File: src/rtl/sub_pkg.sv
// Shared types and default sizing for the digit-serial subtractor.
package sub_pkg;

  typedef enum logic [1:0] {IDLE, RUN, DONE} sub_state_t;

  localparam int SUB_WIDTH = 16;
  localparam int SUB_DIGIT = 4;

endpackage

File: src/rtl/subtract_digit.sv
// Combinational DIGIT-bit borrow chain built from full-subtractor cells.
module subtract_digit #(
  parameter int DIGIT = 4
) (
  input  logic [DIGIT-1:0] a,
  input  logic [DIGIT-1:0] b,
  input  logic             bin,
  output logic [DIGIT-1:0] d,
  output logic             bout
);

  logic [DIGIT:0] brw;

  assign brw[0] = bin;

  for (genvar i = 0; i < DIGIT; i++) begin : g_cell
    // Borrow out when a < b + borrow_in at this bit position.
    assign d[i]       = a[i] ^ b[i] ^ brw[i];
    assign brw[i + 1] = (~a[i] & b[i]) | (~(a[i] ^ b[i]) & brw[i]);
  end

  assign bout = brw[DIGIT];

endmodule

File: src/rtl/serial_subtractor.sv
// Digit-serial WIDTH-bit subtractor D = A - B - bin with start/busy/done handshake.
module serial_subtractor
  import sub_pkg::*;
#(
  parameter int WIDTH = SUB_WIDTH,
  parameter int DIGIT = SUB_DIGIT
) (
  input  logic             Clk,
  input  logic             Reset_n,
  input  logic             start,
  input  logic [WIDTH-1:0] A,
  input  logic [WIDTH-1:0] B,
  input  logic             bin,
  output logic             busy,
  output logic             done,
  output logic [WIDTH-1:0] D,
  output logic             bout,
  output logic             ovf
);

  localparam int N     = WIDTH / DIGIT;
  localparam int CNT_W = (N > 1) ? $clog2(N) : 1;
  localparam logic [CNT_W-1:0] LAST = CNT_W'(N - 1);

  if ((WIDTH % DIGIT) != 0) begin : g_bad_digit
    $error("serial_subtractor: WIDTH must be a multiple of DIGIT");
  end

  sub_state_t       state_q, state_d;
  logic [CNT_W-1:0] cnt_q;
  logic [WIDTH-1:0] a_q, b_q, res_q, d_q;
  logic             brw_q, bout_q, ovf_q;
  logic             asign_q, bsign_q;

  logic [DIGIT-1:0] dig;
  logic             brw_n;
  logic [WIDTH-1:0] res_shift;
  logic             accept, last;

  subtract_digit #(.DIGIT(DIGIT)) u_digit (
    .a    (a_q[DIGIT-1:0]),
    .b    (b_q[DIGIT-1:0]),
    .bin  (brw_q),
    .d    (dig),
    .bout (brw_n)
  );

  // New digit enters at the top; after N shifts the LSB digit sits at the bottom.
  assign res_shift = WIDTH'({dig, res_q} >> DIGIT);

  assign accept = start && ((state_q == IDLE) || (state_q == DONE));
  assign last   = (state_q == RUN) && (cnt_q == LAST);

  always_comb begin
    state_d = state_q;
    case (state_q)
      IDLE:    if (start) state_d = RUN;
      RUN:     if (last)  state_d = DONE;
      DONE:    state_d = start ? RUN : IDLE;
      default: state_d = IDLE;
    endcase
  end

  always_ff @(posedge Clk or negedge Reset_n) begin
    if (!Reset_n) begin
      state_q <= IDLE;
      cnt_q   <= '0;
      a_q     <= '0;
      b_q     <= '0;
      res_q   <= '0;
      brw_q   <= 1'b0;
      asign_q <= 1'b0;
      bsign_q <= 1'b0;
      d_q     <= '0;
      bout_q  <= 1'b0;
      ovf_q   <= 1'b0;
    end else begin
      state_q <= state_d;
      if (accept) begin
        a_q     <= A;
        b_q     <= B;
        brw_q   <= bin;
        cnt_q   <= '0;
        asign_q <= A[WIDTH-1];
        bsign_q <= B[WIDTH-1];
      end else if (state_q == RUN) begin
        a_q   <= a_q >> DIGIT;
        b_q   <= b_q >> DIGIT;
        res_q <= res_shift;
        brw_q <= brw_n;
        cnt_q <= cnt_q + CNT_W'(1);
        if (last) begin
          d_q    <= res_shift;
          bout_q <= brw_n;
          ovf_q  <= (asign_q != bsign_q) && (res_shift[WIDTH-1] != asign_q);
        end
      end
    end
  end

  assign busy = (state_q == RUN);
  assign done = (state_q == DONE);
  assign D    = d_q;
  assign bout = bout_q;
  assign ovf  = ovf_q;

endmodule

File: config.mk
export PLATFORM = asap7
export DESIGN_NAME = serial_subtractor
export DESIGN_NICKNAME = d
export VERILOG_FILES = /design/src/rtl/sub_pkg.sv /design/src/rtl/subtract_digit.sv /design/src/rtl/serial_subtractor.sv
export SDC_FILE = /design/constraint.sdc
export NUM_CORES = 1
export LEC_CHECK = 0
export BUFFER_PORTS_ARGS = -buffer_cell BUFx2_ASAP7_75t_R
export CORE_MARGIN = 2.5
export CORE_UTILIZATION = 45
export CORNER = WC
export DETAILED_ROUTE_END_ITERATION = 6
export PLACE_DENSITY = 0.63
export SLEW_MARGIN = 20
export SYNTH_ARGS = -nofsm -noshare
export SYNTH_HDL_FRONTEND = slang
export SYNTH_SLANG_ARGS = --single-unit
export TNS_END_PERCENT = 20
File: constraint.sdc
# times in ps, capacitances in fF
create_clock -name Clk -period 660 [get_ports Clk]
set_input_delay 66 -clock Clk [delete_from_list [all_inputs] [get_ports Clk]]
set_output_delay 66 -clock Clk [all_outputs]
set_load 1 [all_outputs]
File: asap7_excerpts/config.mk
# From asap7/config.mk (excerpt)
# A value set with ?= is a default, which the design's own settings replace.
export DONT_USE_CELLS          = *x1p*_ASAP7* *xp*_ASAP7*
export DONT_USE_CELLS          += SDF* ICG*
export MIN_ROUTING_LAYER       ?= M2
export MIN_CLK_ROUTING_LAYER   ?= M4
export MAX_ROUTING_LAYER       ?= M7
File: asap7_excerpts/tech.lef
# From asap7/lef/asap7_tech_1x_201209.lef (excerpt)
LAYER M1
  TYPE ROUTING ;
  DIRECTION VERTICAL ;
  PITCH 0.036 ;
  WIDTH 0.018 ;
END M1
LAYER M2
  TYPE ROUTING ;
  DIRECTION HORIZONTAL ;
  WIDTH 0.018 ;
  PITCH 0.045 0.036 ;
END M2
LAYER M3
  TYPE ROUTING ;
  DIRECTION VERTICAL ;
  PITCH 0.036 ;
  WIDTH 0.018 ;
END M3
LAYER M4
  TYPE ROUTING ;
  DIRECTION HORIZONTAL ;
  PITCH 0.048 ;
  WIDTH 0.024 ;
END M4
LAYER M5
  TYPE ROUTING ;
  DIRECTION VERTICAL ;
  PITCH 0.048 ;
  WIDTH 0.024 ;
END M5
LAYER M6
  TYPE ROUTING ;
  DIRECTION HORIZONTAL ;
  PITCH 0.064 ;
  WIDTH 0.032 ;
END M6
LAYER M7
  TYPE ROUTING ;
  DIRECTION VERTICAL ;
  PITCH 0.064 ;
  WIDTH 0.032 ;
  TYPE ROUTING ;
  DIRECTION VERTICAL ;
END M7
# From asap7/lef/asap7sc7p5t_28_R_1x_220121a.lef (excerpt)
SITE asap7sc7p5t
  CLASS CORE ;
  SIZE 0.054 BY 0.270 ;
END asap7sc7p5t
File: asap7_excerpts/setRC.tcl
# From asap7/setRC.tcl (excerpt)
# Resistance in kohm and capacitance in fF, per um of wire. Final timing uses extracted values instead.
set_layer_rc -layer M2 -resistance 4.62311E-02 -capacitance 1.84542E-01
set_layer_rc -layer M3 -resistance 3.63251E-02 -capacitance 1.53955E-01
set_layer_rc -layer M4 -resistance 2.03083E-02 -capacitance 1.89434E-01
set_layer_rc -layer M5 -resistance 1.93005E-02 -capacitance 1.71593E-01
set_layer_rc -layer M6 -resistance 1.18619E-02 -capacitance 1.76146E-01
set_layer_rc -layer M7 -resistance 1.25311E-02 -capacitance 1.47030E-01
set_wire_rc -signal -resistance 3.23151E-02 -capacitance 1.73323E-01
set_wire_rc -clock -resistance 5.13971E-02 -capacitance 1.44549E-01
File: asap7_excerpts/cells.lib
/* Excerpt of the cell library that the flow read, with its values unchanged. It holds, for a
   selection of cell families, the type with the most instances after synthesis of run 1. It also
   covers part of the worst setup path after layout of run 1. Some of that path's arcs have their
   delay table, in full. Where several tables fit an arc's edges, the slowest sets its delay; tables
   that set no delay on this path are left out. The other tables are samples, cut to their first
   index points. All files have the units and conditions of the first. Everything else is left out.
   */
/* asap7/lib/NLDM/asap7sc7p5t_AO_RVT_SS_nldm_211120.lib.gz */
library (asap7sc7p5t_AO_RVT_SS_nldm_211120) {
  delay_model : table_lookup;
  capacitive_load_unit (1,ff);
  leakage_power_unit : "1pW";
  time_unit : "1ps";
  voltage_unit : "1V";
  nom_temperature : 100;
  nom_voltage : 0.63;
  operating_conditions (PVT_0P63V_100C) {
    process : 1;
    temperature : 100;
    voltage : 0.63;
  }
  cell (AOI21x1_ASAP7_75t_R) {
    area : 0.11664;
    leakage_power () {
      value : 1808.77;
    }
    pin (Y) {
      direction : output;
      function : "(!A1 * !B) + (!A2 * !B)";
      max_capacitance : 23.04;
    }
    pin (A1) {
      direction : input;
      capacitance : 1.02945;
    }
    pin (A2) {
      direction : input;
      capacitance : 0.885352;
    }
    pin (B) {
      direction : input;
      capacitance : 1.06635;
    }
  }
}
/* asap7/lib/NLDM/asap7sc7p5t_INVBUF_RVT_SS_nldm_220122.lib.gz */
library (asap7sc7p5t_INVBUF_RVT_SS_nldm_211120) {
  lu_table_template (delay_template_7x7_x1) {
    variable_1 : input_net_transition;
    variable_2 : total_output_net_capacitance;
  }
  cell (INVx1_ASAP7_75t_R) {
    area : 0.04374;
    leakage_power () {
      value : 707.158;
    }
    pin (Y) {
      direction : output;
      function : "!A";
      max_capacitance : 46.08;
      timing () {
        related_pin : "A";
        timing_sense : negative_unate;
        timing_type : combinational;
        cell_rise (delay_template_7x7_x1) {
          index_1 ("5, 10, 20, 40, 80, 160, 320");
          index_2 ("0.72, 1.44, 2.88, 5.76, 11.52, 23.04, 46.08");
          values ( \
            "9.93603, 14.6233, 23.8787, 42.3144, 79.1168, 152.711, 299.817", \
            "11.7055, 16.4251, 25.6911, 44.1006, 80.8881, 154.471, 301.598", \
            "15.21, 20.0288, 29.3156, 47.7034, 84.4857, 158.116, 305.027", \
            "20.1677, 26.8262, 36.9058, 55.3468, 92.0173, 165.379, 312.396", \
            "26.7299, 36.0015, 49.924, 70.5385, 107.323, 180.453, 327.172", \
            "35.0102, 47.861, 67.3146, 96.2208, 137.845, 211.234, 357.597", \
            "45.5214, 63.2034, 89.6068, 130.32, 188.379, 272.288, 419.513" \
          );
        }
      }
    }
    pin (A) {
      direction : input;
      capacitance : 0.578766;
    }
  }
}
/* asap7/lib/NLDM/asap7sc7p5t_OA_RVT_SS_nldm_211120.lib.gz */
library (asap7sc7p5t_OA_RVT_SS_nldm_211120) {
  lu_table_template (delay_template_7x7_x1) {
    variable_1 : input_net_transition;
    variable_2 : total_output_net_capacitance;
  }
  cell (OA31x2_ASAP7_75t_R) {
    area : 0.2187;
    pin (Y) {
      direction : output;
      function : "(A1 * B1) + (A2 * B1) + (A3 * B1)";
      max_capacitance : 92.16;
      timing () {
        related_pin : "A2";
        timing_sense : positive_unate;
        timing_type : combinational;
        cell_rise (delay_template_7x7_x1) {
          index_1 ("5, 10, 20, 40, 80, 160, 320");
          index_2 ("1.44, 2.88, 5.76, 11.52, 23.04, 46.08, 92.16");
          values ( \
            "37.2779, 43.5058, 54.0489, 73.3012, 110.555, 184.541, 332.184", \
            "38.7328, 44.9407, 55.5139, 74.7797, 112.031, 186.016, 333.66", \
            "41.8311, 48.0502, 58.6208, 77.8768, 115.149, 189.126, 336.784", \
            "48.7546, 54.9563, 65.3906, 84.649, 122.004, 196.045, 343.724", \
            "60.5088, 66.8286, 77.4317, 96.7487, 134.014, 208.017, 355.68", \
            "78.4317, 85.0148, 95.9165, 115.41, 152.818, 226.816, 374.503", \
            "104.382, 111.762, 123.174, 142.887, 180.246, 254.34, 402.377" \
          );
        }
      }
    }
    pin (A1) {
      direction : input;
      capacitance : 0.82115;
    }
    pin (A2) {
      direction : input;
      capacitance : 0.825409;
    }
    pin (A3) {
      direction : input;
      capacitance : 1.00409;
    }
    pin (B1) {
      direction : input;
      capacitance : 0.466158;
    }
  }
}
/* asap7/lib/NLDM/asap7sc7p5t_SEQ_RVT_SS_nldm_220123.lib */
library (asap7sc7p5t_SEQ_RVT_SS_nldm_220123) {
  power_lut_template (passive_power_template_7x1) {
    variable_1 : input_transition_time;
  }
  cell (DFFASRHQNx1_ASAP7_75t_R) {
    area : 0.37908;
    leakage_power () {
      value : 4004.39;
    }
    pin (QN) {
      direction : output;
      function : "IQN";
      max_capacitance : 46.08;
    }
    pin (CLK) {
      direction : input;
      capacitance : 0.433982;
      internal_power () {
        when : "(!D * !RESETN * !SETN * !QN)";
        rise_power (passive_power_template_7x1) {
          index_1 ("5, 10, 20");
          values ( \
            "0.212268, 0.210696, 0.208206" \
          );
        }
      }
    }
    pin (D) {
      direction : input;
      capacitance : 0.527811;
    }
    pin (RESETN) {
      direction : input;
      capacitance : 0.704025;
    }
    pin (SETN) {
      direction : input;
      capacitance : 1.02641;
    }
    ff (IQN,IQNN) {
      clear : "!SETN";
      clocked_on : "CLK";
      next_state : "!D";
      preset : "!RESETN";
    }
  }
}
/* asap7/lib/NLDM/asap7sc7p5t_SIMPLE_RVT_SS_nldm_211120.lib.gz */
library (asap7sc7p5t_SIMPLE_RVT_SS_nldm_211120) {
  lu_table_template (delay_template_7x7_x1) {
    variable_1 : input_net_transition;
    variable_2 : total_output_net_capacitance;
  }
  power_lut_template (power_template_7x7_x1) {
    variable_1 : input_transition_time;
    variable_2 : total_output_net_capacitance;
  }
  cell (AND3x1_ASAP7_75t_R) {
    area : 0.08748;
    leakage_power () {
      value : 1507.8;
    }
    pin (Y) {
      direction : output;
      function : "(A * B * C)";
      max_capacitance : 46.08;
      internal_power () {
        related_pin : "C";
        rise_power (power_template_7x7_x1) {
          index_1 ("5, 10");
          index_2 ("0.72, 1.44");
          values ( \
            "0.080771, 0.0837725", \
            "0.0788434, 0.0817782" \
          );
        }
      }
    }
    pin (A) {
      direction : input;
      capacitance : 0.548668;
    }
    pin (B) {
      direction : input;
      capacitance : 0.511133;
    }
    pin (C) {
      direction : input;
      capacitance : 0.510343;
    }
  }
  cell (FAx1_ASAP7_75t_R) {
    area : 0.20412;
    pin (CON) {
      direction : output;
      function : "(!A * !B) + (!A * !CI) + (!B * !CI)";
      max_capacitance : 46.08;
      timing () {
        related_pin : "B";
        timing_sense : negative_unate;
        timing_type : combinational;
        when : "(!A * CI)";
        cell_rise (delay_template_7x7_x1) {
          index_1 ("5, 10, 20, 40, 80, 160, 320");
          index_2 ("0.72, 1.44, 2.88, 5.76, 11.52, 23.04, 46.08");
          values ( \
            "31.4981, 40.9516, 59.4322, 96.078, 169.004, 314.83, 606.001", \
            "32.6253, 42.1087, 60.6915, 97.3902, 170.419, 316.141, 607.473", \
            "35.271, 44.8425, 63.7825, 100.404, 173.559, 319.323, 610.668", \
            "41.2688, 50.8346, 69.5097, 106.348, 179.568, 325.024, 616.641", \
            "52.4796, 63.4268, 82.0602, 118.709, 191.967, 337.768, 628.884", \
            "67.3411, 81.8956, 105.732, 145.106, 217.882, 363.115, 653.511", \
            "86.9037, 106.052, 137.015, 189.106, 270.987, 415.418, 705.196" \
          );
        }
      }
    }
    pin (SN) {
      direction : output;
      function : "(A * B * !CI) + (A * !B * CI) + (!A * B * CI) + (!A * !B * !CI)";
      max_capacitance : 46.08;
    }
    pin (A) {
      direction : input;
      capacitance : 1.68142;
    }
    pin (B) {
      direction : input;
      capacitance : 1.83977;
    }
    pin (CI) {
      direction : input;
      capacitance : 1.3961;
    }
  }
}
-- Cells and area after synthesis of run 1, for the excerpt's cell types
- cells by type (cell ; number ; area of all instances (µm²)):
    DFFASRHQNx1 ; 69 ; 26.157
    INVx1 ; 66 ; 2.887
    AND3x1 ; 38 ; 3.324
    AOI21x1 ; 26 ; 3.033
    FAx1 ; 4 ; 0.816
    OA31x2 ; 1 ; 0.219
    types not in the excerpt (20) ; 127 ; 13.953
    all cells ; 331 ; 50.388

-- Worst setup path after layout of run 1, arc by arc
Extracted parasitics: loads include the wires, and delays are computed at the effective capacitance, not at the whole load.
- path type: register to register
- clock arrival at the launching flip-flop: 92.5 ps
- arcs (cell ; arc ; edge in and out ; wire delay to the input (ps) ; input transition (ps) ; fanout ; load (fF) ; arc delay (ps) ; output arrival (ps)):
    DFFASRHQNx1 ; CLK->QN ; rise->rise ; 0.0 ; 47.7 ; 2 ; 1.69 ; 100.5 ; 193.0
    INVx1 ; A->Y ; rise->fall ; 0.1 ; 45.3 ; 1 ; 1.98 ; 27.9 ; 221.0
    FAx1 ; B->CON ; fall->rise ; 0.1 ; 30.9 ; 1 ; 0.70 ; 38.2 ; 259.3
    INVx1 ; A->Y ; rise->fall ; 0.0 ; 59.1 ; 1 ; 1.43 ; 27.6 ; 287.0
    FAx1 ; CI->CON ; fall->rise ; 0.0 ; 28.8 ; 1 ; 0.66 ; 33.9 ; 320.9
    INVx1 ; A->Y ; rise->fall ; 0.0 ; 58.2 ; 1 ; 1.45 ; 27.5 ; 348.5
    FAx1 ; CI->CON ; fall->rise ; 0.1 ; 28.8 ; 1 ; 0.62 ; 33.4 ; 382.0
    INVx1 ; A->Y ; rise->fall ; 0.0 ; 57.6 ; 1 ; 1.43 ; 27.2 ; 409.3
    FAx1 ; CI->SN ; fall->fall ; 0.1 ; 28.5 ; 3 ; 2.12 ; 105.1 ; 514.5
    INVx1 ; A->Y ; fall->rise ; 0.1 ; 105.3 ; 2 ; 1.16 ; 35.7 ; 550.3
    AND3x1 ; C->Y ; rise->rise ; 0.0 ; 43.7 ; 1 ; 0.86 ; 42.9 ; 593.2
    OA31x2 ; A2->Y ; rise->rise ; 0.1 ; 22.2 ; 1 ; 0.55 ; 38.7 ; 632.0
- arrival time: 632.1 ps
- data required time: 727.1 ps
- path slack: 95.0 ps

==> results by group, run 1 <==
Clocking
  – Deepest clock path buffer count: 2
  – Num CTS Buffers: 9
  – CTS tree: built
  – Root Driver: BUFx2
  – Postcts setup bufs: 0
  – Clock tree sinks: 69
  – Clock Latency Late Sink: about 94 ps
  – H-tree lvl count: 3
  – Reg clk slew, reported paths: about 50 ps

Placed design
  – Routability congestion estimate from global placement: between 0.5 and 0.6
  – Detailed placement HPWL: 721 um
  – Port Buffers: 55
  – Placed Cells: roughly 500

Final layout
  – Area Growth Syn to Fin: 22.3%
  – Fin cells: around 550
  – Most frequent cells in the layout: 98 x BUFx2, 69 x DFFASRHQNx1, 69 x TIEHIx1, 66 x INVx1, 38 x AND3x1
  – Nets: 511
  – Fill count: 596
  – Antenna diodes: 0
  – Share of layout cells above drive strength 1: between 20% and 30%
  – Most common cell after layout, fill and taps aside: BUFx2

STA
  – Slew Limit Fails: 0
  – Minimum clock period: about 560 ps
  – FMAX: approximately 1800 MHz
  – Worst Tran Pin Value: between 200 and 250 ps
  – RSZ-0062 raised after global routing: false
  – Tcrit/Tclk final: 85.6%
  – Setup TNS: 0 ps
  – Setup Viol. Count Final: 0
  – Worst slew margin: ~37%
  – Final Hold Fails: 0
  – Clk_skew: 8.57 ps

Synth
  – Sequential element share of the synthesized area: between 50% and 60%
  – Cell variety after synth: 26
  – Syn_area_per_cell: between 0.15 and 0.2 um^2
  – Post-Syn Instances: between 300 and 400
  – #FFs+latches synth: slightly below 70
  – Synth Cell Area: around 50 um^2
  – Ys Warns: 1

Power
  – Part of the power in registers: between 30% and 40%
  – VDD IR-drop max: 0.00298 V
  – Clock Power Share: roughly 12%
  – Cell Pwr Density: between 8000 and 9000 mW/mm^2
  – Net Sw Power: 192 uW
  – Switching share of total power: between 30% and 40%
  – Leak pwr: between 400 and 500 nW
  – Comb power frac: roughly half
  – Internal: roughly 320 uW

Flow run
  – Max-cap viol count: 0

Min path
  – Hold Crit Class: in2reg

Critical path
  – Critical Path Sink Type: register
  – Critical path required time: slightly above 700 ps
  – Worst Setup Start Kind: register
  – Setup Crit Path Kind: reg2reg
  – WP data arrival: approximately 630 ps
  – Crit-path max FO: 3

Floorplanning
  – Die width: around 16 um
  – Core area: around 110 um^2
  – I/O Pins: 56
  – Starting density of the core: 46.6%
  – Die H: roughly 16 um
  – Standard-cell rows: 38
  – Die area: around 240 um^2

Routing
  – M4 routed WL: about 110 um
  – ANT nets after route: 0
  – M3 wire length: around 470 um
  – Avg Vias per Cell: 6.39
  – Routed len/inst: 1.87 um
  – First drt pass iteration count: 4
  – Routed WL: ~1.0 mm
  – Drt drc: 0
  – DR iter-0 viols: 96
  – M2 wire length: 395 um
  – Via count: ~3,500

Global route
  – Largest net degree at the start of global routing: 56
  – Global Route Usage Sum: just over 5%
  – First-pass GRT wire length: 1.62 mm
  – Vias in the first global route: approximately 3,100
  – Overflow after GRT: 0

Status
  – Status: completed
==> path summary, 6_finish.rpt <==
kind | startpoint | endpoint | slack [ps] | depth (start not counted)
worst max-delay path | b_q[0] | ovf | 95 | 11
worst min-delay path | B[12] | b_q[12] | 12 | 2
worst max register to register | b_q[0] | ovf | 95 | 11
worst min register to register | res_q[4] | res_q[4] | 83 | 1
max in group asynchronous | Reset_n | res_q[7] | 518 | 5
min in group asynchronous | Reset_n | a_q[0] | 27 | 4
==> routing by layer <==
layer / track usage, % / part of all wire, %
M2: 11.7 / 38
M3: 8.86 / 45
M5: 2.67 / 5.8
M4: 2.09 / 10
M7: 0 / 0
M6: 0 / 0
==> layout make-up <==
type,count,area (um^2),area share (%)
flip-flops and latches,69,26.2,42.5
well taps,76,2.22,3.60
multi-input cells,162,18.4,29.9
clock buffers,15,1.53,2.49
repair buffers,93,7.33,11.9
tie cells,69,3.02,4.90
inverters,67,2.95,4.78
==> sequential cells by signal, summed over array words and instances, names as in the netlist <==
| signal | count |
|---|---|
| asign_q | 1 |
| state_q | 2 |
| bsign_q | 1 |
| ovf | 1 |
| brw_q | 1 |
| D | 16 |
| res_q | 12 |
| cnt_q | 2 |
| b_q | 16 |
| bout | 1 |
| a_q | 16 |
==> synth_stat cells (all sizes together) <==
master | instances | area [um^2]
AOI21 | 26 | 3.03
NOR2 | 2 | 0.175
AO32 | 9 | 1.05
AND4 | 18 | 1.84
AO31 | 10 | 2.33
FA | 4 | 0.816
OA31 | 1 | 0.219
AND3 | 38 | 3.32
BUF | 32 | 2.84
OAI21 | 3 | 0.350
AND2 | 2 | 0.175
TIEHI | 1 | 0.0437
AO221 | 12 | 1.75
AO21 | 20 | 1.75
OA21 | 1 | 0.102
INV | 67 | 2.95
OA211 | 1 | 0.117
NAND2 | 3 | 0.321
OR3 | 11 | 0.962
DFFASRHQN | 69 | 26.2
OR2 | 1 | 0.0875
==> through the flow <==
step                total power, mW  utilization, %  hold WS [ps]  area [um^2]  setup slack (ps)
floorplan                     0.416               -          37.8         53.4               138
detailed placement            0.449            53.2          84.2         57.4               105
CTS                           0.509            55.0         0.269         59.5              95.5
finish                        0.508            57.0          12.4         61.6              95.0
global placement              0.446            53.2          83.2         57.4               113
global route                  0.532            57.0         0.662         61.6              62.4
==> logic make-up after synthesis <==
family,Yosys count,share of synthesized area [%]
buf+inv,99,11.5
flops,69,51.9
fa+ha+maj,4,1.62
compound gates,83,21.2
other cells,1,0.0868
simple gates,75,13.7
==> worst max-delay path, stage by stage, from the launching register on <==
cell	delay, ps
DFFASRHQNx1	100
INVx1	28
FAx1	38
INVx1	28
FAx1	34
INVx1	28
FAx1	33
INVx1	27
FAx1	105
INVx1	36
AND3x1	43
OA31x2	39
==> power groups by stage <==
stage	registers, mW	clock network [mW]	logic (mW)
global placement	0.200	0	0.246
global route	0.201	0.0652	0.266
finish	0.197	0.0613	0.249
detailed placement	0.201	0	0.248
CTS	0.198	0.0619	0.249
floorplan	0.196	0	0.221
==> what timing repair did <==
item,in CTS,in global routing
hold buffers,7,22
hold endpoints to repair,7,46
resized for setup,0,0
(Power assumes the default switching activity.)
==> run 2: changes to the inputs <==
- MAX_ROUTING_LAYER: not set -> M5
==> run 2 against run 1 <==
Effect of this change:
- total power shrank 0.33%
- first-iteration DRC count grew 43%
- sequential power is essentially flat
- global-route usage grew 1.6 points
- largest cell class unchanged
==> results by group, run 2 (synthesized netlist as in run 1, its figures left out) <==
Power
  – Clock Power Share: 11.7% (was 12.1%)
  – Internal: 314 uW (was 316 uW)
  – Part of the power in registers: 39.0% (was 38.8%)
  – Leak pwr: 496 nW (was 498 nW)
  – Cell Pwr Density: 8220 mW/mm^2 (was 8240 mW/mm^2)
  – Net Sw Power: 192 uW (about the same)
  – VDD IR-drop max: 0.00318 V (was 0.00298 V)
  – Comb power frac: 49.3% (was 49.1%)
  – Switching share of total power: 37.9% (was 37.7%)

Routing
  – Routed len/inst: 1.87 um (about the same)
  – DR iter-0 viols: 137 (was 96)
  – M3 wire length: 466 um (was 467 um)
  – M4 routed WL: 106 um (was 105 um)
  – M2 wire length: 398 um (was 395 um)
  – Via count: 3,442 (was 3,522)
  – ANT nets after route: 0 (unchanged)
  – Drt drc: 0 (unchanged)
  – Routed WL: 1.03 mm (about the same)
  – First drt pass iteration count: 4 (unchanged)
  – Top sig layer: M5
  – Avg Vias per Cell: 6.24 (was 6.39)

Clocking
  – Post-CTS Resized: 0 (unchanged)
  – Clock tree sinks: 69 (unchanged)
  – Postcts setup bufs: 0 (unchanged)
  – Reg clk slew, reported paths: 52 ps (was 50 ps)
  – H-tree lvl count: 3 (unchanged)
  – Num CTS Buffers: 9 (unchanged)
  – Deepest clock path buffer count: 2 (unchanged)
  – CTS tree: built (unchanged)
  – Clock Latency Late Sink: 95 ps (was 94 ps)
  – Root Driver: BUFx2 (unchanged)

Final layout
  – Fill count: 576 (was 596)
  – Most frequent cells in the layout: 100 x BUFx2, 69 x DFFASRHQNx1, 69 x TIEHIx1, 66 x INVx1, 38 x AND3x1 (was 98 x BUFx2, 69 x DFFASRHQNx1, 69 x TIEHIx1, 66 x INVx1, 38 x AND3x1)
  – Most common cell after layout, fill and taps aside: BUFx2 (unchanged)
  – Nets: 512 (was 511)
  – Area Growth Syn to Fin: 22.1% (was 22.3%)
  – Antenna diodes: 0 (unchanged)
  – Final non-filler cell area: 61.5 um^2 (was 61.6 um^2)
  – Share of layout cells above drive strength 1: 26.7% (was 26.5%)

Placed design
  – Detailed placement HPWL: 719 um (was 721 um)
  – Routability congestion estimate from global placement: 0.572 (was 0.523)
  – Port Buffers: 55 (unchanged)
  – Dpl ws: 105 ps (about the same)
  – Area after DPL: 57.4 um^2 (unchanged)

STA
  – Minimum clock period: 568 ps (was 565 ps)
  – Slew Limit Fails: 0 (unchanged)
  – Setup TNS: 0 ps (unchanged)
  – Setup Viol. Count Final: 0 (unchanged)
  – Worst slew margin: 36.0% (was 36.9%)
  – Final hold slack: 15.6 ps (was 12.4 ps)
  – Final Hold Fails: 0 (unchanged)
  – Clk_skew: 8.72 ps (was 8.57 ps)
  – FMAX: 1760 MHz (was 1770 MHz)
  – RSZ-0062 raised after global routing: false (unchanged)
  – Worst Tran Pin Value: 205 ps (was 202 ps)
  – Tcrit/Tclk final: 86.1% (was 85.6%)
  – Final WS setup: 92.1 ps (was 95.0 ps)

Critical path
  – Kind of cell adding the most delay to the critical path: adder cells (unchanged)
  – Crit-path max FO: 3 (unchanged)
  – Setup Crit Path Kind: reg2reg (unchanged)
  – Critical Path Sink Type: register (unchanged)
  – Max incr delay on CP: 103 ps (was 105 ps)
  – WP buf/inv: 5 (unchanged)
  – Cells along the critical path: INVx1 -> FAx1 -> INVx1 -> FAx1 -> INVx1 -> FAx1 -> INVx1 -> FAx1 -> INVx1 -> AND3x1 -> OA31x2 (unchanged)
  – Critical path required time: 727 ps (about the same)
  – Worst Setup Start Kind: register (unchanged)
  – WP data arrival: 635 ps (was 632 ps)
  – Most frequent CP cell: INVx1 (unchanged)
  – Slowest-stage cell, CP: FAx1 (unchanged)

Global route
  – Global Route Usage Sum: 6.70% (was 5.11%)
  – Largest net degree at the start of global routing: 56 (unchanged)
  – Overflow after GRT: 0 (unchanged)
  – First-pass GRT wire length: 1.63 mm (was 1.62 mm)
  – Vias in the first global route: 3,154 (was 3,088)

Min path
  – Hold Crit Class: in2reg (unchanged)

Flow run
  – Max-cap viol count: 0 (unchanged)

Floorplanning
  – I/O Pins: 56 (unchanged)
  – Die H: 15.6 um (unchanged)
  – Core area: 108 um^2 (unchanged)
  – Die area: 243 um^2 (unchanged)
  – Starting density of the core: 46.6% (unchanged)
  – Standard-cell rows: 38 (unchanged)
  – Die width: 15.6 um (unchanged)

Status
  – Status: completed (unchanged)
run 2: timing repair:
| item | 4_1_cts | 5_1_grt |
|---|---|---|
| endpoints found under the hold margin | 10 | 31 |
| hold buffers | 10 | 20 |
| setup endpoints to repair | 0 | 0 |
run 2: layout make-up:
class	count	area (um^2)	area share [%]
Tie cell	69	3.02	4.90
Timing Repair Buffer	94	7.35	11.9
Tap cell	76	2.22	3.60
Multi-Input combinational cell	162	18.4	29.9
Clock buffer	15	1.46	2.37
Inverter	67	2.95	4.79
Sequential cell	69	26.2	42.5
run 2: worst paths after layout:
check / cells after the start / start / slack, ps / endpoint
min in group asynchronous: 4 / Reset_n / 28 / b_q[0]
hold / removal: 4 / B[2] / 16 / b_q[2]
hold reg to reg: 1 / res_q[5] / 82 / res_q[5]
max in group asynchronous: 5 / Reset_n / 548 / D[10]
setup / recovery: 11 / b_q[0] / 92 / ovf
setup reg to reg: 11 / b_q[0] / 92 / ovf
run 2: metrics by stage:
stage / power, mW / std cells / util [%]
global route: 0.530 / 552 / 57.0
global placement: 0.446 / 505 / 53.2
finish: 0.506 / 552 / 57.0
detailed placement: 0.449 / 505 / 53.2
CTS: 0.507 / 530 / 55.2
floorplan: 0.416 / 399 / -
run 2: power by group through the flow:
stage	Clock [mW]	Combinational (mW)	Sequential [mW]
3_3_place_gp	0	0.246	0.200
6_report	0.0594	0.249	0.197
5_1_grt	0.0633	0.266	0.201
3_5_place_dp	0	0.248	0.201
2_1_floorplan	0	0.221	0.196
4_1_cts	0.0600	0.250	0.198
run 2: worst register-to-register path, delay by kind of cell, from the launching register on:
kind            cells  stage delay (ps)
fa+ha+maj           4              209
simple gates        1               43
compound gates      1               39
buf+inv             5              147
flops               1              102
run 2: metal layers:
metal	vias to the layer above	global-route usage [%]
M7	-	-
M3	199	9.08
M1	1322	-
M2	1883	11.5
M6	0	-
M5	0	2.31
M4	38	2.52
==> run 3: changes to the inputs <==
- SYNTH_HIERARCHICAL: not set -> 1
- SYNTH_MINIMUM_KEEP_SIZE: not set -> 0
==> run 3 against run 2 <==
Effect of this change:
- synthesized area barely moved
- cell count rose by 0.18%
- largest cell class unchanged
- critical endpoint unchanged
- first-iteration DRC count fell by 37%
==> results by group, run 3 <==
Status
  – Status: completed (unchanged)

Routing
  – Drt drc: 0 (unchanged)
  – Routed WL: 1.01 mm (was 1.03 mm)
  – DR iter-0 viols: 86 (was 137)
  – Routed len/inst: 1.82 um (was 1.87 um)
  – First drt pass iteration count: 4 (unchanged)
  – ANT nets after route: 0 (unchanged)
  – Avg Vias per Cell: 6.25 (was 6.24)
  – Via count: 3,456 (was 3,442)

Synth
  – Post-Syn Instances: 330 (was 331)
  – Yosys top cell area share: 51.9% (about the same)
  – Cell accounting for the most synthesized area: DFFASRHQNx1 (unchanged)
  – Sequential element share of the synthesized area: 51.9% (about the same)
  – Cell variety after synth: 28 (was 26)
  – Count leader, synth: DFFASRHQNx1 (unchanged)
  – Top cells by area, synth: DFFASRHQNx1 52%, AND3x1 6.6%, AOI21x1 5.8% (was DFFASRHQNx1 52%, AND3x1 6.6%, AOI21x1 6.0%)
  – Ys Warns: 33 (was 1)
  – Syn_area_per_cell: 0.153 um^2 (was 0.152 um^2)
  – Primary FF master, synth: DFFASRHQNx1 (unchanged)
  – Top cells by count, synth: 69 x DFFASRHQNx1, 61 x INVx1, 38 x AND3x1 (was 69 x DFFASRHQNx1, 66 x INVx1, 38 x AND3x1)
  – Async SR Flop Fraction: 100% (unchanged)
  – Synth Cell Area: 50.4 um^2 (about the same)
  – #FFs+latches synth: 69 (unchanged)

Floorplanning
  – Die H: 15.6 um (about the same)
  – Core area: 108 um^2 (unchanged)
  – I/O Pins: 56 (unchanged)
  – Die area: 243 um^2 (about the same)
  – Die width: 15.6 um (about the same)
  – Starting density of the core: 46.7% (was 46.6%)
  – Standard-cell rows: 38 (unchanged)

Clocking
  – H-tree lvl count: 3 (unchanged)
  – CTS tree: built (unchanged)
  – Reg clk slew, reported paths: 51 ps (was 52 ps)
  – Postcts setup bufs: 0 (unchanged)
  – Num CTS Buffers: 9 (unchanged)
  – Deepest clock path buffer count: 2 (unchanged)
  – Root Driver: BUFx2 (unchanged)
  – Clock Latency Late Sink: 94 ps (was 95 ps)
  – Clock tree sinks: 69 (unchanged)
  – Post-CTS Resized: 0 (unchanged)

Critical path
  – Crit-path max FO: 3 (unchanged)
  – Worst reg2reg path startpoint: a_q[0] (was b_q[0])
  – Critical Path Sink Type: register (unchanged)
  – Crit path from: a_q[0] (was b_q[0])
  – Setup Crit Path Kind: reg2reg (unchanged)
  – WP data arrival: 651 ps (was 635 ps)
  – Critical path required time: 729 ps (was 727 ps)
  – Worst Setup Start Kind: register (unchanged)

Global route
  – First-pass GRT wire length: 1.57 mm (was 1.63 mm)
  – Overflow after GRT: 0 (unchanged)
  – Vias in the first global route: 3,032 (was 3,154)
  – Largest net degree at the start of global routing: 51 (was 56)
  – Global Route Usage Sum: 6.45% (was 6.70%)

Final layout
  – Fin cells: 553 (was 552)
  – Fill count: 586 (was 576)
  – Most common cell after layout, fill and taps aside: BUFx2 (unchanged)
  – Antenna diodes: 0 (unchanged)
  – Area Growth Syn to Fin: 23.1% (was 22.1%)
  – Nets: 512 (unchanged)
  – Most frequent cells in the layout: 99 x BUFx2, 69 x DFFASRHQNx1, 69 x TIEHIx1, 61 x INVx1, 38 x AND3x1 (was 100 x BUFx2, 69 x DFFASRHQNx1, 69 x TIEHIx1, 66 x INVx1, 38 x AND3x1)
  – Share of layout cells above drive strength 1: 30.4% (was 26.7%)

Power
  – Comb power frac: 49.0% (was 49.3%)
  – Part of the power in registers: 37.4% (was 39.0%)
  – Switching share of total power: 37.5% (was 37.9%)
  – Internal: 324 uW (was 314 uW)
  – VDD IR-drop max: 0.00288 V (was 0.00318 V)
  – Clock Power Share: 13.6% (was 11.7%)
  – Net Sw Power: 194 uW (was 192 uW)
  – Cell Pwr Density: 8360 mW/mm^2 (was 8220 mW/mm^2)
  – Leak pwr: 510 nW (was 496 nW)

STA
  – Setup TNS: 0 ps (unchanged)
  – Tcrit/Tclk final: 88.2% (was 86.1%)
  – Minimum clock period: 582 ps (was 568 ps)
  – Worst slew margin: 43.7% (was 36.0%)
  – FMAX: 1720 MHz (was 1760 MHz)
  – Final Hold Fails: 0 (unchanged)
  – RSZ-0062 raised after global routing: false (unchanged)
  – Slew Limit Fails: 0 (unchanged)
  – Setup Viol. Count Final: 0 (unchanged)
  – Clk_skew: 8.22 ps (was 8.72 ps)
  – Worst Tran Pin Value: 180 ps (was 205 ps)

Placed design
  – Detailed placement HPWL: 720 um (was 719 um)
  – Port Buffers: 55 (unchanged)
  – Placed Cells: 506 (was 505)
  – Routability congestion estimate from global placement: 0.573 (was 0.572)

Min path
  – Hold Crit Start: B[12] (was B[2])
  – Hold Crit Class: in2reg (unchanged)

Flow run
  – Max-cap viol count: 0 (unchanged)
-- run 3: changes by cell type in the layout (fill, tap and decap cells not counted), moves of 2 or more --
cell | previous run | this run
BUFx6f | 2 | 0
AO221x2 | 0 | 10
BUFx8 | 1 | 3
INVx1 | 66 | 61
AO221x1 | 12 | 3
INVx3 | 0 | 9
OR3x1 | 11 | 9
-- run 3: path summary, 6_finish.rpt --
check | cells past startpoint | end | slack [ps]
setup / recovery | 12 | ovf | 78
hold / removal | 2 | b_q[12] | 13
setup reg to reg | 12 | ovf | 78
hold reg to reg | 1 | D[2] | 82
max in group asynchronous | 5 | b_q[3] | 513
min in group asynchronous | 4 | a_q[0] | 24
-- run 3: kinds of logic (layout without fill, tap and decap cells) --
family	Yosys count	after routing	share of synthesized area (%)
compound gates	82	82	21.2
other cells	1	69	0.0867
flops	69	69	51.9
fa+ha+maj	4	4	1.62
buf+inv	101	180	11.8
simple gates	73	73	13.4
-- run 3: final cells by class --
type	count	area, um^2	area share [%]
tie cells	69	3.02	4.86
repair buffers	93	7.17	11.6
well taps	76	2.22	3.57
clock inverters	1	0.0729	0.117
flip-flops and latches	69	26.2	42.1
inverters	71	3.37	5.43
multi-input cells	159	18.3	29.4
clock buffers	15	1.79	2.89
-- run 3: repair_timing --
item                       CTS  global route
setup endpoints to repair    0             0
hold buffers                11            18
hold endpoints to repair    11            44
-- run 3: metal layers --
layer	up-vias	wire (um)	track usage, %
M1	1320	-	-
M5	0	69	2.75
M3	180	427	8.26
M6	0	0	-
M7	-	0	-
M4	49	98	2.36
M2	1907	410	11.2
-- run 3: power by group through the flow --
stage                     registers, mW  clock network (mW)  logic [mW]
after CTS                         0.195              0.0717       0.254
after global routing              0.197              0.0749       0.270
after floorplan                   0.194                   0       0.226
final                             0.194              0.0703       0.254
after global placement            0.197                   0       0.250
after detailed placement          0.198                   0       0.252
-- run 3: per-stage QoR --
step | power, mW | utilization, % | hold WS, ps | worst slack [ps] | area (um^2)
2_1_floorplan | 0.419 | - | 37.8 | 119 | 53.4
3_3_place_gp | 0.447 | 53.3 | 82.9 | 94.2 | 57.6
3_5_place_dp | 0.450 | 53.3 | 84.0 | 88.8 | 57.6
4_1_cts | 0.520 | 55.7 | 1.11 | 79.8 | 60.2
5_1_grt | 0.542 | 57.4 | 1.61 | 53.7 | 62.1
6_report | 0.519 | 57.4 | 12.7 | 77.6 | 62.1
-- run 3: worst max-delay path, stage by stage (launching register included) --
cell         delay (ps)
DFFASRHQNx1          95
INVx1                30
INVx3                16
FAx1                 45
INVx3                20
FAx1                 47
INVx3                20
FAx1                 47
INVx3                20
FAx1                 99
INVx1                35
AND3x1               43
OA31x2               39
